--- src/rtl/input_buffer_loader.sv ---
// input_buffer_loader: fills the input activation buffer from input SRAM, one
// SRAM line per buffer write, then presents the finished tile to the PE array
// until the consumer releases it.
//
//   state   | meaning
//   --------+------------------------------------------------------------
//   S_IDLE  | waiting for start; base address captured on start
//   S_REQ   | one-cycle SRAM read request for the current chunk
//   S_WAIT  | request outstanding; latch line data when the SRAM answers
//   S_WRITE | buffer write strobe with registered data/row/column
//   S_READY | tile complete; buffer read enabled until release
module input_buffer_loader #(
  parameter int BIN_LEN        = 16,
  parameter int INPUT_HEIGHT   = 4,
  parameter int INPUT_WIDTH    = 8,
  parameter int INPUT_SRAM_LEN = 4,
  parameter int ADDR_LEN       = 12,
  localparam int ROW_W  = (INPUT_HEIGHT > 1) ? $clog2(INPUT_HEIGHT) : 1,
  localparam int COL_W  = (INPUT_WIDTH > 1) ? $clog2(INPUT_WIDTH) : 1,
  localparam int LINE_W = BIN_LEN * INPUT_SRAM_LEN
) (
  input  logic                clock_i,
  input  logic                reset_i,
  input  logic                start_i,
  input  logic [ADDR_LEN-1:0] base_addr_i,
  input  logic                release_i,
  output logic                busy_o,
  output logic                tile_ready_o,
  output logic                done_o,
  output logic                sram_rd_req_o,
  output logic [ADDR_LEN-1:0] sram_rd_addr_o,
  input  logic                sram_rd_valid_i,
  input  logic [LINE_W-1:0]   sram_rd_data_i,
  output logic                buf_w_enable_o,
  output logic [LINE_W-1:0]   buf_in_o,
  output logic [ROW_W-1:0]    buf_r_o,
  output logic [COL_W-1:0]    buf_c_o,
  output logic                buf_r_enable_o
);

  localparam int CPR   = INPUT_WIDTH / INPUT_SRAM_LEN;
  localparam int CHK_W = (CPR > 1) ? $clog2(CPR) : 1;
  localparam logic [ROW_W-1:0] LAST_ROW   = ROW_W'(INPUT_HEIGHT - 1);
  localparam logic [CHK_W-1:0] LAST_CHUNK = CHK_W'(CPR - 1);

  typedef enum logic [2:0] {
    S_IDLE  = 3'd0,
    S_REQ   = 3'd1,
    S_WAIT  = 3'd2,
    S_WRITE = 3'd3,
    S_READY = 3'd4
  } state_e;

  state_e              state_q, state_d;
  logic [ROW_W-1:0]    row_q, row_d;
  logic [CHK_W-1:0]    chunk_q, chunk_d;
  // Tiles are fetched in row-major order, so the line address is simply
  // base + linear chunk index; a running pointer avoids the row*CPR multiply
  // and wraps modulo 2^ADDR_LEN by construction.
  logic [ADDR_LEN-1:0] addr_q, addr_d;
  logic [LINE_W-1:0]   line_q, line_d;
  logic [ROW_W-1:0]    buf_r_q, buf_r_d;
  logic [COL_W-1:0]    buf_c_q, buf_c_d;
  logic                done_q, done_d;
  logic                last_chunk;

  assign last_chunk = (row_q == LAST_ROW) && (chunk_q == LAST_CHUNK);

  // State and datapath registers with synchronous reset.
  always_ff @(posedge clock_i) begin
    if (reset_i) begin
      state_q <= S_IDLE;
      row_q   <= '0;
      chunk_q <= '0;
      addr_q  <= '0;
      line_q  <= '0;
      buf_r_q <= '0;
      buf_c_q <= '0;
      done_q  <= 1'b0;
    end else begin
      state_q <= state_d;
      row_q   <= row_d;
      chunk_q <= chunk_d;
      addr_q  <= addr_d;
      line_q  <= line_d;
      buf_r_q <= buf_r_d;
      buf_c_q <= buf_c_d;
      done_q  <= done_d;
    end
  end

  // Next-state and counter/datapath update logic.
  always_comb begin
    state_d = state_q;
    row_d   = row_q;
    chunk_d = chunk_q;
    addr_d  = addr_q;
    line_d  = line_q;
    buf_r_d = buf_r_q;
    buf_c_d = buf_c_q;
    done_d  = 1'b0;
    unique case (state_q)
      S_IDLE: begin
        if (start_i) begin
          state_d = S_REQ;
          addr_d  = base_addr_i;
          row_d   = '0;
          chunk_d = '0;
        end
      end
      S_REQ: state_d = S_WAIT;
      S_WAIT: begin
        if (sram_rd_valid_i) begin
          state_d = S_WRITE;
          line_d  = sram_rd_data_i;
          buf_r_d = row_q;
          buf_c_d = COL_W'(32'(chunk_q) * INPUT_SRAM_LEN);
        end
      end
      S_WRITE: begin
        if (last_chunk) begin
          state_d = S_READY;
          done_d  = 1'b1;
        end else begin
          state_d = S_REQ;
          addr_d  = addr_q + ADDR_LEN'(1);
          if (chunk_q == LAST_CHUNK) begin
            chunk_d = '0;
            row_d   = row_q + ROW_W'(1);
          end else begin
            chunk_d = chunk_q + CHK_W'(1);
          end
        end
      end
      S_READY: begin
        if (release_i) state_d = S_IDLE;
      end
      default: state_d = S_IDLE;
    endcase
  end

  assign busy_o         = (state_q != S_IDLE);
  assign tile_ready_o   = (state_q == S_READY);
  assign buf_r_enable_o = (state_q == S_READY);
  assign done_o         = done_q;
  assign sram_rd_req_o  = (state_q == S_REQ);
  assign sram_rd_addr_o = addr_q;
  assign buf_w_enable_o = (state_q == S_WRITE);
  assign buf_in_o       = line_q;
  assign buf_r_o        = buf_r_q;
  assign buf_c_o        = buf_c_q;

endmodule

--- config.mk ---
export PLATFORM = asap7
export DESIGN_NAME = input_buffer_loader
export DESIGN_NICKNAME = d
export VERILOG_FILES = /design/src/rtl/input_buffer_loader.sv
export SDC_FILE = /design/constraint.sdc
export NUM_CORES = 1
export LEC_CHECK = 0
export BUFFER_PORTS_ARGS = -buffer_cell BUFx3_ASAP7_75t_R
export CAP_MARGIN = 25
export CORE_MARGIN = 1
export CORE_UTILIZATION = 56
export CORNER = TC
export CTS_BUF_LIST = BUFx2_ASAP7_75t_R BUFx4_ASAP7_75t_R BUFx8_ASAP7_75t_R
export DETAILED_ROUTE_END_ITERATION = 12
export PLACE_DENSITY = 0.89
export SYNTH_ARGS = -nofsm -noshare
export SYNTH_HDL_FRONTEND = slang
export SYNTH_SLANG_ARGS = --single-unit
export TNS_END_PERCENT = 20
--- constraint.sdc ---
# times in ps, capacitances in fF
create_clock -name clock_i -period 740 [get_ports clock_i]
set_input_delay 74 -clock clock_i [delete_from_list [all_inputs] [get_ports clock_i]]
set_output_delay 74 -clock clock_i [all_outputs]
set_load 1 [all_outputs]
== Yosys cells after proc, flatten, opt, wreduce, memory -nomap -nowiden ==
Index checks and enable logic that the tools add are counted.

* Register bits after elaboration: 86
* Latch bits: 0
* RAM bits: 0
* Memory bits (read-only): 0
* Input bits: 81
* Output and inout port bits: 87
* Memories: 0

* Add/sub/neg operators: 3
* $mul: 0
* Div/mod/pow operators: 0
* $lt $le $gt $ge: 0
* Eq/ne operators: 10
* Shifts and indexed selects: 0
* Muxes and demuxes: 17
* Bitwise operators: 1
* Reductions and logical operators: 9

{| class="wikitable"
|+ Operator list
! operator !! count
|-
| 12-bit 2-to-1 mux || 2
|-
| 12-bit case mux with 2 select lines || 1
|-
| 3-bit case mux with 5 select lines || 1
|-
| 12-bit by 1-bit adder with 12-bit output (second input constant) || 1
|-
| 3-bit 2-to-1 mux || 4
|-
| 2-bit != test (second input constant) || 4
|-
| 3-bit by 2-bit == test with 1-bit output (second input constant) || 2
|-
| 2-bit 2-to-1 mux || 3
|-
| 3-bit AND reduction || 2
|-
| 1-bit 2-to-1 mux || 4
|-
| 2-bit case mux with 2 select lines || 1
|-
| 4-bit AND reduction || 1
|-
| 3-bit by 1-bit == test with 1-bit output (second input constant) || 1
|-
| 3-bit == test (second input constant) || 1
|-
| 3-bit logical NOT || 1
|-
| 3-bit nonzero test || 1
|-
| 2-bit by 1-bit adder with 2-bit output (second input constant) || 1
|-
| 2-bit == test (second input constant) || 1
|-
| 2-bit by 1-bit != test with 1-bit output (second input constant) || 1
|-
| 1-bit case mux with 2 select lines || 1
|-
| 2-bit AND reduction || 1
|-
| 2-bit nonzero test || 1
|-
| 2-bit OR reduction || 1
|-
| 1-bit adder (second input constant) || 1
|-
| 2 further kinds || 2
|}

== Depth between registers and ports, before layout ==
Gate-level depths: netlist of run 1.

* Word-level depth: 4
* Mapped depth: 7
* Gate-level depth less buffers: 5

== Worst setup path after synthesis of run 1 ==
No wires, ideal clock.

* Path type: register to output
* From: reg state_q[2]
* To: out tile_ready_o
* Arrival time: 173.9 ps
* Data required time: 666.0 ps
* Slack: 492.1 ps
* Cell stages (with the launch flop): 5
* Cell sequence: DFFHQNx1 -> BUFx2 -> INVx1 -> AND3x1 -> BUFx2

* Cells in the longest elaborated chain, start to end: 1

{| class="wikitable"
|+ RTL lines
! what !! RTL line !! source
|-
| start, declared || 54 || <nowiki>state_e state_q, state_d;</nowiki>
|-
| start signal, assigned || 81 || <nowiki>state_q <= state_d;</nowiki>
|-
| 3-bit == test || -- ||
|-
| end, declared || 28 || <nowiki>output logic tile_ready_o,</nowiki>
|}

Every way passes these cells.

== Final worst setup path of run 1 ==
* From: reg state_q[0]
* To: out buf_w_enable_o

* Cells in the longest elaborated chain, start to end: 1

{| class="wikitable"
|+ RTL lines
! what !! RTL line !! source
|-
| 3-bit by 2-bit == test with 1-bit output || 148 || <nowiki>assign buf_w_enable_o = (state_q == S_WRITE);</nowiki>
|-
| end, declared || 34 || <nowiki>output logic buf_w_enable_o,</nowiki>
|}

Every way passes these cells.

==> flow_summary.yaml, run 1 <==
synthesis:
  async_reset_ff_share_pct: 0
  syn_area_per_cell_um2: 0.128
  synth_cell_types: 37
  ys_seq_area_share_pct: 43.7
  syn-cell-area_um2: 57.4
  synth_cells: 448
  yosys_register_bits: 86
  synth_ff_type: "DFFHQNx1"
  synth-warning-count: 1
floorplanning:
  core_area_um2: 101
  dieArea_um2: 147
  io_pins: 168
  die_w_um: 12.1
  die_h_um: 12.1
  row_count: 37
  initial_utilization_pct: 56.9
worst_setup_path:
  cp.arrival_ps: 351
  end_kind: "output pin"
  cp_max_fo: 19
  path_class: "reg2out"
  cp-start-kind: "flip-flop"
  required_ps: 666
detailed_routing:
  detail-route-antenna-nets: 0
  drtIter0Drc: 142
  vias: 4545
  drt-pass1-iter-count: 4
  wl_per_cell_um: 1.86
  routed_via_density: 6.78
  wl_um: 1250
  drc_errors: 0
place:
  place.gp.congestion: 0.534
  dp_worst_setup_slack_ps: 328
  placed_area_um2: 70.8
  dp_hpwl_um: 917
  port_buffers: 165
job:
  cap_viol_max_count: 0
finish:
  area_growth_pct: 25.6
  regArea_um2: 25.1
  mostFrequentLayoutCell: "BUFx3"
  diodes: 0
  multi_input_comb_area_um2: 24.9
  finalInstanceArea_um2: 72.1
  nNetsFinal: 672
  fillers: 564
  drive_gt1_share_pct: 57.2
  most-common-layout-cells: "167 x BUFx3, 88 x INVx1, 86 x DFFHQNx1, 69 x OA211x2, 66 x OR2x2"
clock_tree:
  postCtsSetupRepairBufs: 0
  cts-root-buf: "BUFx2"
  cts_buffers: 9
  h-tree-depth: 3
  cts_tree: "done"
  worstSkewPairLatency_ps: 65
  holdBufCountCts: 0
  clk_pin_slew_ps: 41
  clockBufferDepth: 2
  cts.repair.resized: 0
  cts_sinks: 86
timing:
  setup_ws_ps: 315
  fmax_mhz: 2350
  fin_tns_setup_ps: 0
  slew_headroom_pct: 25.8
  finalSetupViolations: 0
  finalHoldViolCount: 0
  drv_slew: 0
  fin_crit_ps: 425
  fin_crit_sh_pct: 57.5
  finClkSkew_ps: 6.25
  rsz0062_at_grt: "false"
  tightest_slew_ps: 237
global_route:
  grt_pass1_vias: 4253
  grt_pass1_wl_um: 1990
  gr-total-overflow: 0
  grt_start_max_net_pins: 80
  grt_use_total_pct: 10.2
power:
  irDropWorstVdd_v: 0.00250
  power_density_nw_per_um2: 6700
  p_leak_nw: 76.7
min_path:
  hp-class: "in2reg"
outcome:
  status: "completed"
[final timing paths]
path                     start           endpoint  slack, ps  depth (start not counted)
min reg2reg  sram_rd_addr_o[4]  sram_rd_addr_o[4]         63                          1
min                    reset_i         state_q[0]         28                          2
max                 state_q[0]     buf_w_enable_o        315                          4
max reg2reg         state_q[2]         buf_r_o[0]        321                          3
[registers in the layout (all words and copies together), names as in the netlist]
| name | flops |
|---|---|
| buf_c_o | 1 |
| buf_in_o | 64 |
| buf_r_o | 2 |
| chunk_q | 1 |
| done_o | 1 |
| row_q | 2 |
| sram_rd_addr_o | 12 |
| state_q | 3 |
[final cells by class]
cell class,instances,area share [%]
flip-flops and latches,86,34.8
multi-input cells,235,34.6
repair buffers,167,20.3
inverters,90,5.52
well taps,74,2.99
clock buffers,13,1.46
clock inverters,3,0.323
tie cells,2,0.121
[power breakdown]
part	internal, mW	switching (mW)
Sequential	0.198	0.0249
Clock	0.0224	0.0459
Combinational	0.107	0.0858
[kinds of logic after synthesis]
logic type,count (synthesis),share of synthesized area [%]
buffers and inverters,126,12.8
and+or+nand+nor,119,19.1
AOI/OAI and AO/OA,115,24.0
DFF,86,43.7
xor gates and xnor gates,1,0.279
other,1,0.0762
[metrics by stage]
step                instances  total power [mW]  hold WS, ps  util [%]
floorplan                 449             0.367         58.4         -
detailed placement        654             0.422         63.3      70.2
finish                    670             0.483         28.2      71.5
global route              670             0.500         23.0      71.5
global placement          654             0.420         62.4      70.2
CTS                       670             0.485         26.1      71.5
[cells in the mapped netlist (6+ instances only)]
cell | instances | area [µm²]
OA21x2 | 9 | 0.919
NOR2x1 | 9 | 0.787
OAI21x1 | 7 | 0.816
BUFx2 | 21 | 1.53
BUFx4f | 7 | 0.816
DFFHQNx1 | 86 | 25.1
OA211x2 | 69 | 8.05
AND4x1 | 6 | 0.612
OR2x2 | 66 | 5.77
AO32x1 | 8 | 0.933
AND3x1 | 15 | 1.31
INVx1 | 89 | 3.89
NAND2x1 | 6 | 0.525
AO21x1 | 6 | 0.525
[layer usage]
layer  vias up  global-route usage [%]  routed length [µm]
M5           0                    3.78                  75
M4          92                    4.14                 135
M2        2358                    24.2                 475
M7           -                       0                   0
M1        1768                       -                   -
M3         327                    18.4                 559
M6           0                       0                   0
[worst max-delay path: stages, from the launching register on]
cell and delay, ps:
DFFHQNx1 102, NOR2x2 52, NAND2x2 62, INVx3 35
BUFx3 29
Power figures use the tool's default switching activity.
==> inputs of run 2 (changes only) <==
--- a/config.mk
+++ b/config.mk
@@ -5,14 +5,15 @@
 export SDC_FILE = /design/constraint.sdc
 export NUM_CORES = 1
 export LEC_CHECK = 0
+export ABC_AREA = 1
 export BUFFER_PORTS_ARGS = -buffer_cell BUFx3_ASAP7_75t_R
 export CAP_MARGIN = 25
 export CORE_MARGIN = 1
-export CORE_UTILIZATION = 56
+export CORE_UTILIZATION = 47
 export CORNER = TC
 export CTS_BUF_LIST = BUFx2_ASAP7_75t_R BUFx4_ASAP7_75t_R BUFx8_ASAP7_75t_R
 export DETAILED_ROUTE_END_ITERATION = 12
-export PLACE_DENSITY = 0.89
+export PLACE_DENSITY = 0.8
 export SYNTH_ARGS = -nofsm -noshare
 export SYNTH_HDL_FRONTEND = slang
 export SYNTH_SLANG_ARGS = --single-unit
==> constraint.sdc (replaced) <==
# times in ps, capacitances in fF
create_clock -name clock_i -period 390 [get_ports clock_i]
set_input_delay 39 -clock clock_i [delete_from_list [all_inputs] [get_ports clock_i]]
set_output_delay 39 -clock clock_i [all_outputs]
set_load 1 [all_outputs]
==> flow_summary.yaml, run 2 <==
finish:
  drive_gt1_share_pct: 49.5
  area_growth_pct: 37.0
  post-route-util_pct: 66.1
  nNetsFinal: 755
  fillers: 567
  most-common-layout-cells: "166 x BUFx3, 92 x NAND2x1, 88 x INVx1, 86 x DFFHQNx1, 68 x BUFx2"
  layoutNonFillerInstCount: 759
  largest_reg_flops: 64
  mostFrequentLayoutCell: "BUFx3"
  diodes: 0
detailed_routing:
  wl_m4_um: 134
  wl_um: 1280
  drt-pass1-iter-count: 3
  detail-route-antenna-nets: 0
  routed_via_density: 6.04
  drtIter0Drc: 81
  vias: 4588
  wl_m3_um: 592
  wl_per_cell_um: 1.68
  drt-m2-wl_um: 463
  drc_errors: 0
worst_setup_path:
  cp.arrival_ps: 374
  rr_endpoint: "buf_in_o[48]"
  rr_startpoint: "state_q[2]"
  cpPeakStageDelay_ps: 67
  cp_max_fo: 48
  cpLargestDelayFamily: "simple AND/OR/NAND/NOR gates"
  crit_path_top_delay_cell: "DFFHQNx1"
  cpMostUsedCell: "NAND2x1"
  path_cells: "NAND2x1, NOR2x1, NAND2x2, BUFx6f, NAND2x1, OA211x2"
  path_buf_inv: 1
  r2r_slack_ps: 73
  cp-start-kind: "flip-flop"
  r2r_cells: 6
  path_class: "reg2reg"
  end_kind: "flip-flop"
  required_ps: 447
floorplanning:
  core_area_um2: 118
  dieArea_um2: 170
  row_count: 40
  initial_utilization_pct: 48.2
  die_w_um: 13.0
  io_pins: 168
  die_h_um: 13.0
synthesis:
  yosys_register_bits: 86
  synth_top_area_share_pct: 43.9
  synth_ff_type: "DFFHQNx1"
  synth.top_cells.by_count: "92 x NAND2x1, 89 x INVx1, 86 x DFFHQNx1"
  syn-cell-area_um2: 57.1
  yosysMostFrequentCell: "NAND2x1"
  synth_cell_types: 27
  yosysTopAreaCell: "DFFHQNx1"
  synth-warning-count: 1
  syn_area_per_cell_um2: 0.125
  synth_cells: 458
  async_reset_ff_share_pct: 0
  ys_seq_area_share_pct: 43.9
  yosys-top-cells-area: "DFFHQNx1 44%, NAND2x1 14%, OA211x2 14%"
timing:
  finalHoldViolCount: 0
  holdWs_ps: 4.01
  fin_crit_sh_pct: 81.2
  finalSetupViolations: 0
  setup_ws_ps: 73.2
  tightest_slew_ps: 221
  rsz0062_at_grt: "false"
  fin_crit_ps: 317
  drv_slew: 0
  fmax_mhz: 3160
  fin_tns_setup_ps: 0
  finClkSkew_ps: 4.00
  slew_headroom_pct: 31.1
power:
  power_density_nw_per_um2: 7850
  irDropWorstVdd_v: 0.00455
  p_leak_nw: 77.3
global_route:
  gr-total-overflow: 0
  grt_start_max_net_pins: 76
  grt_pass1_wl_um: 1910
  grt_use_total_pct: 8.72
  grt_pass1_vias: 4266
clock_tree:
  cts-root-buf: "BUFx4"
  clk_pin_slew_ps: 25
  cts_sinks: 86
  cts_tree: "done"
  clockBufferDepth: 2
  h-tree-depth: 3
  worstSkewPairLatency_ps: 64
  cts_buffers: 9
outcome:
  status: "completed"
job:
  cap_viol_max_count: 0
place:
  port_buffers: 165
  place.gp.congestion: 0.537
  dp_worst_setup_slack_ps: 88.3
  dp_hpwl_um: 914
  placed_cells: 677
min_path:
  hold_start: "sram_rd_data_i[8]"
  min_delay_worst_endpoint: "buf_in_o[8]"
  hp-class: "in2reg"
  whs_path_depth: 2
[run 2: cell count changes after synthesis, sizes merged, moves of 4 or more]
| cell | change |
|---|---|
| NOR2 | +16 |
| AO22 | -4 |
| AOI21 | +9 |
| OR2 | -66 |
| AND4 | -5 |
| AO21 | +6 |
| NAND2 | +87 |
| AO32 | -8 |
| AND3 | -8 |
| OA21 | -4 |
| BUF | -6 |
[run 2: cells by family after synthesis]
kind of cell / Yosys count / synth area share, %
xor+xnor: 2 / 0.562
simple gates: 139 / 22.2
flops: 86 / 43.9
compound gates: 107 / 21.5
other cells: 1 / 0.0766
buf+inv: 123 / 11.7
[run 2: per-stage QoR]
stage	total power, mW	cell area [µm²]
final	0.614	78.2
after global placement	0.460	71.8
after global routing	0.635	78.2
after detailed placement	0.462	71.8
after CTS	0.607	73.6
after floorplan	0.410	57.2
[run 2: timing repair]
action / CTS / global route
setup buffers: 0 / 0
gates resized for setup: 0 / 0
hold buffers: 3 / 63
hold endpoints to repair: 10 / 63
[run 2: layout make-up]
| type | count | area [µm²] | area share (%) |
|---|---|---|---|
| Multi-Input combinational cell | 248 | 25.3 | 32.3 |
| Sequential cell | 86 | 25.1 | 32.1 |
| Timing Repair Buffer | 234 | 19.6 | 25.1 |
| Inverter | 93 | 4.17 | 5.33 |
| Tap cell | 80 | 2.33 | 2.98 |
| Clock buffer | 13 | 1.41 | 1.81 |
| Clock inverter | 3 | 0.219 | 0.280 |
| Tie cell | 2 | 0.0875 | 0.112 |
[run 2: worst register-to-register path, delay by kind of cell, from the launching register on]
kind,cells,stage delay [ps]
AND/OR/NAND/NOR,4,148
flip-flops,1,67
buffers and inverters,1,58
AO/OA/AOI/OAI,1,38
[run 2: worst max path at each step]
stage,from,endpoint,slack (ps),cells after the start
CTS,state_q[2],buf_in_o[57],85,6
global placement,state_q[1],sram_rd_addr_o[5],94,8
finish,state_q[2],buf_in_o[48],73,6
detailed placement,state_q[1],sram_rd_addr_o[4],88,8
global route,state_q[0],buf_in_o[44],66,6
floorplan,state_q[1],sram_rd_addr_o[11],141,9
[run 2: routing by layer]
layer / global-route usage [%] / vias up / share of wire, %
M4: 3.28 / 99 / 10
M6: 0 / 0 / 0
M7: 0 / - / 0
M5: 4.72 / 0 / 6.9
M2: 19.0 / 2335 / 36
M1: - / 1878 / -
M3: 16.2 / 276 / 46
[run 2: report_power, final]
part / leakage [nW] / internal, mW / switching (mW)
Sequential: 19.1 / 0.292 / 0.0160
Clock: 1.92 / 0.0665 / 0.0850
Combinational: 56.3 / 0.0854 / 0.0693
==> inputs of run 3 (changes only) <==
--- a/config.mk
+++ b/config.mk
@@ -9,11 +9,11 @@
 export BUFFER_PORTS_ARGS = -buffer_cell BUFx3_ASAP7_75t_R
 export CAP_MARGIN = 25
 export CORE_MARGIN = 1
-export CORE_UTILIZATION = 47
+export CORE_UTILIZATION = 52
 export CORNER = TC
 export CTS_BUF_LIST = BUFx2_ASAP7_75t_R BUFx4_ASAP7_75t_R BUFx8_ASAP7_75t_R
 export DETAILED_ROUTE_END_ITERATION = 12
-export PLACE_DENSITY = 0.8
+export PLACE_DENSITY = 0.84
 export SYNTH_ARGS = -nofsm -noshare
 export SYNTH_HDL_FRONTEND = slang
 export SYNTH_SLANG_ARGS = --single-unit
==> constraint.sdc (replaced) <==
# times in ps, capacitances in fF
create_clock -name clock_i -period 319 [get_ports clock_i]
set_input_delay 31.9 -clock clock_i [delete_from_list [all_inputs] [get_ports clock_i]]
set_output_delay 31.9 -clock clock_i [all_outputs]
set_load 1 [all_outputs]
==> flow_summary.yaml, run 3 (synthesis results as in run 2) <==
timing:
  slew_headroom_pct: 64.3
  drv_slew: 0
  fin_tns_setup_ps: 0
  fin_crit_sh_pct: 93.3
  finalHoldViolCount: 0
  finalSetupViolations: 0
  fin_crit_ps: 298
  finClkSkew_ps: 6.13
  fmax_mhz: 3360
  rsz0062_at_grt: "false"
  tightest_slew_ps: 114
worst_setup_path:
  cp_max_fo: 18
  rr_startpoint: "state_q[2]"
  r2r_cells: 6
  cp-start-kind: "flip-flop"
  cp.arrival_ps: 266
  timing.critical_path.from: "state_q[1]"
  end_kind: "output pin"
  rr_endpoint: "buf_in_o[49]"
  r2r_slack_ps: 29
  required_ps: 287
  endpoint: "buf_w_enable_o"
  path_class: "reg2out"
clock_tree:
  cts-root-buf: "BUFx2"
  cts_tree: "done"
  clk_pin_slew_ps: 35
  cts_buffers: 9
  clockBufferDepth: 2
  worstSkewPairLatency_ps: 65
  cts.repair.resized: 0
  h-tree-depth: 3
  cts_sinks: 86
finish:
  nNetsFinal: 777
  post-route-util_pct: 74.5
  diodes: 0
  most-common-layout-cells: "169 x BUFx3, 93 x BUFx2, 92 x NAND2x1, 88 x INVx1, 86 x DFFHQNx1"
  mostFrequentLayoutCell: "BUFx3"
  largest_reg_flops: 64
  drive_gt1_share_pct: 50.9
  area_growth_pct: 39.4
  fillers: 514
detailed_routing:
  vias: 4677
  drtIter0Drc: 54
  drt-m2-wl_um: 469
  wl_um: 1310
  wl_per_cell_um: 1.69
  detail-route-antenna-nets: 0
  drt-pass1-iter-count: 3
  routed_via_density: 6.03
  wl_m3_um: 617
  wl_m4_um: 143
  top_layer: "M5"
  drc_errors: 0
global_route:
  grt_pass1_wl_um: 2110
  gr-total-overflow: 0
  grt_use_total_pct: 10.4
  grt_start_max_net_pins: 48
  grt_pass1_vias: 4658
min_path:
  hp-class: "in2reg"
power:
  power_frac_comb_pct: 27.1
  totalPowerFinal_mw: 0.728
  power_switching_mw: 0.205
  irDropWorstVdd_v: 0.00507
  p_leak_nw: 79.4
  pwr-share-seq_pct: 51.6
  power_density_nw_per_um2: 9150
  clkPwrFrac_pct: 21.3
  internal_power_mw: 0.523
  sw_frac_of_total_pct: 28.2
outcome:
  status: "completed"
place:
  port_buffers: 165
  place.gp.congestion: 0.544
  dp_hpwl_um: 933
floorplanning:
  io_pins: 168
  initial_utilization_pct: 53.4
  core_area_um2: 107
  die_w_um: 12.5
  row_count: 38
  die_h_um: 12.5
  dieArea_um2: 156
job:
  cap_viol_max_count: 0
run 3: cell types whose count changed in the layout (fill, tap and decap cells not counted), sizes merged:
cell and delta:
BUF +22, INV -2
run 3: routing by layer:
| layer | track usage, % | vias to the layer above |
|---|---|---|
| M2 | 22.2 | 2348 |
| M6 | 0 | 0 |
| M3 | 21.0 | 308 |
| M5 | 3.98 | 0 |
| M4 | 3.95 | 101 |
| M7 | 0 | - |
| M1 | - | 1920 |
run 3: power by group through the flow:
stage	combinational, mW	sequential [mW]	clock, mW
6_report	0.198	0.376	0.155
5_1_grt	0.208	0.377	0.166
2_1_floorplan	0.113	0.388	0
3_3_place_gp	0.175	0.390	0
4_1_cts	0.197	0.376	0.157
3_5_place_dp	0.178	0.390	0
run 3: repair_timing:
item / CTS / global route
hold buffers: 81 / 1
hold endpoints to repair: 76 / 1
setup buffers: 0 / 0
run 3: worst min path at each step:
stage | depth (start not counted) | startpoint | slack (ps) | end
global placement | 1 | row_q[1] | 58 | row_q[1]
CTS | 4 | base_addr_i[10] | 1 | sram_rd_addr_o[10]
detailed placement | 1 | row_q[1] | 60 | row_q[1]
finish | 5 | base_addr_i[7] | 5 | sram_rd_addr_o[7]
floorplan | 2 | base_addr_i[0] | 41 | sram_rd_addr_o[0]
global route | 5 | base_addr_i[7] | 0.9 | sram_rd_addr_o[7]
run 3: critical path, stage by stage (launching register included):
cell,delay [ps]
DFFHQNx1,77
INVx2,20
AND3x4,31
BUFx3,41
BUFx3,29
run 3: stage by stage:
stage / setup WS [ps] / hold slack [ps] / cell area [µm²] / std cells
finish: 21.4 / 5.32 / 79.6 / 775
global route: 6.19 / 0.857 / 79.6 / 775
CTS: 20.1 / 1.42 / 79.5 / 774
detailed placement: 42.0 / 59.6 / 72.4 / 679
global placement: 49.1 / 58.0 / 72.4 / 679
floorplan: 70.2 / 40.8 / 57.2 / 459
run 3: layout make-up:
cell class | count | area, µm² | share of cell area [%]
flip-flops and latches | 86 | 25.1 | 31.5
repair buffers | 256 | 21.5 | 27.1
well taps | 76 | 2.22 | 2.78
clock buffers | 13 | 1.15 | 1.45
inverters | 93 | 4.17 | 5.24
clock inverters | 1 | 0.0729 | 0.0916
tie cells | 2 | 0.0875 | 0.110
multi-input cells | 248 | 25.3 | 31.8
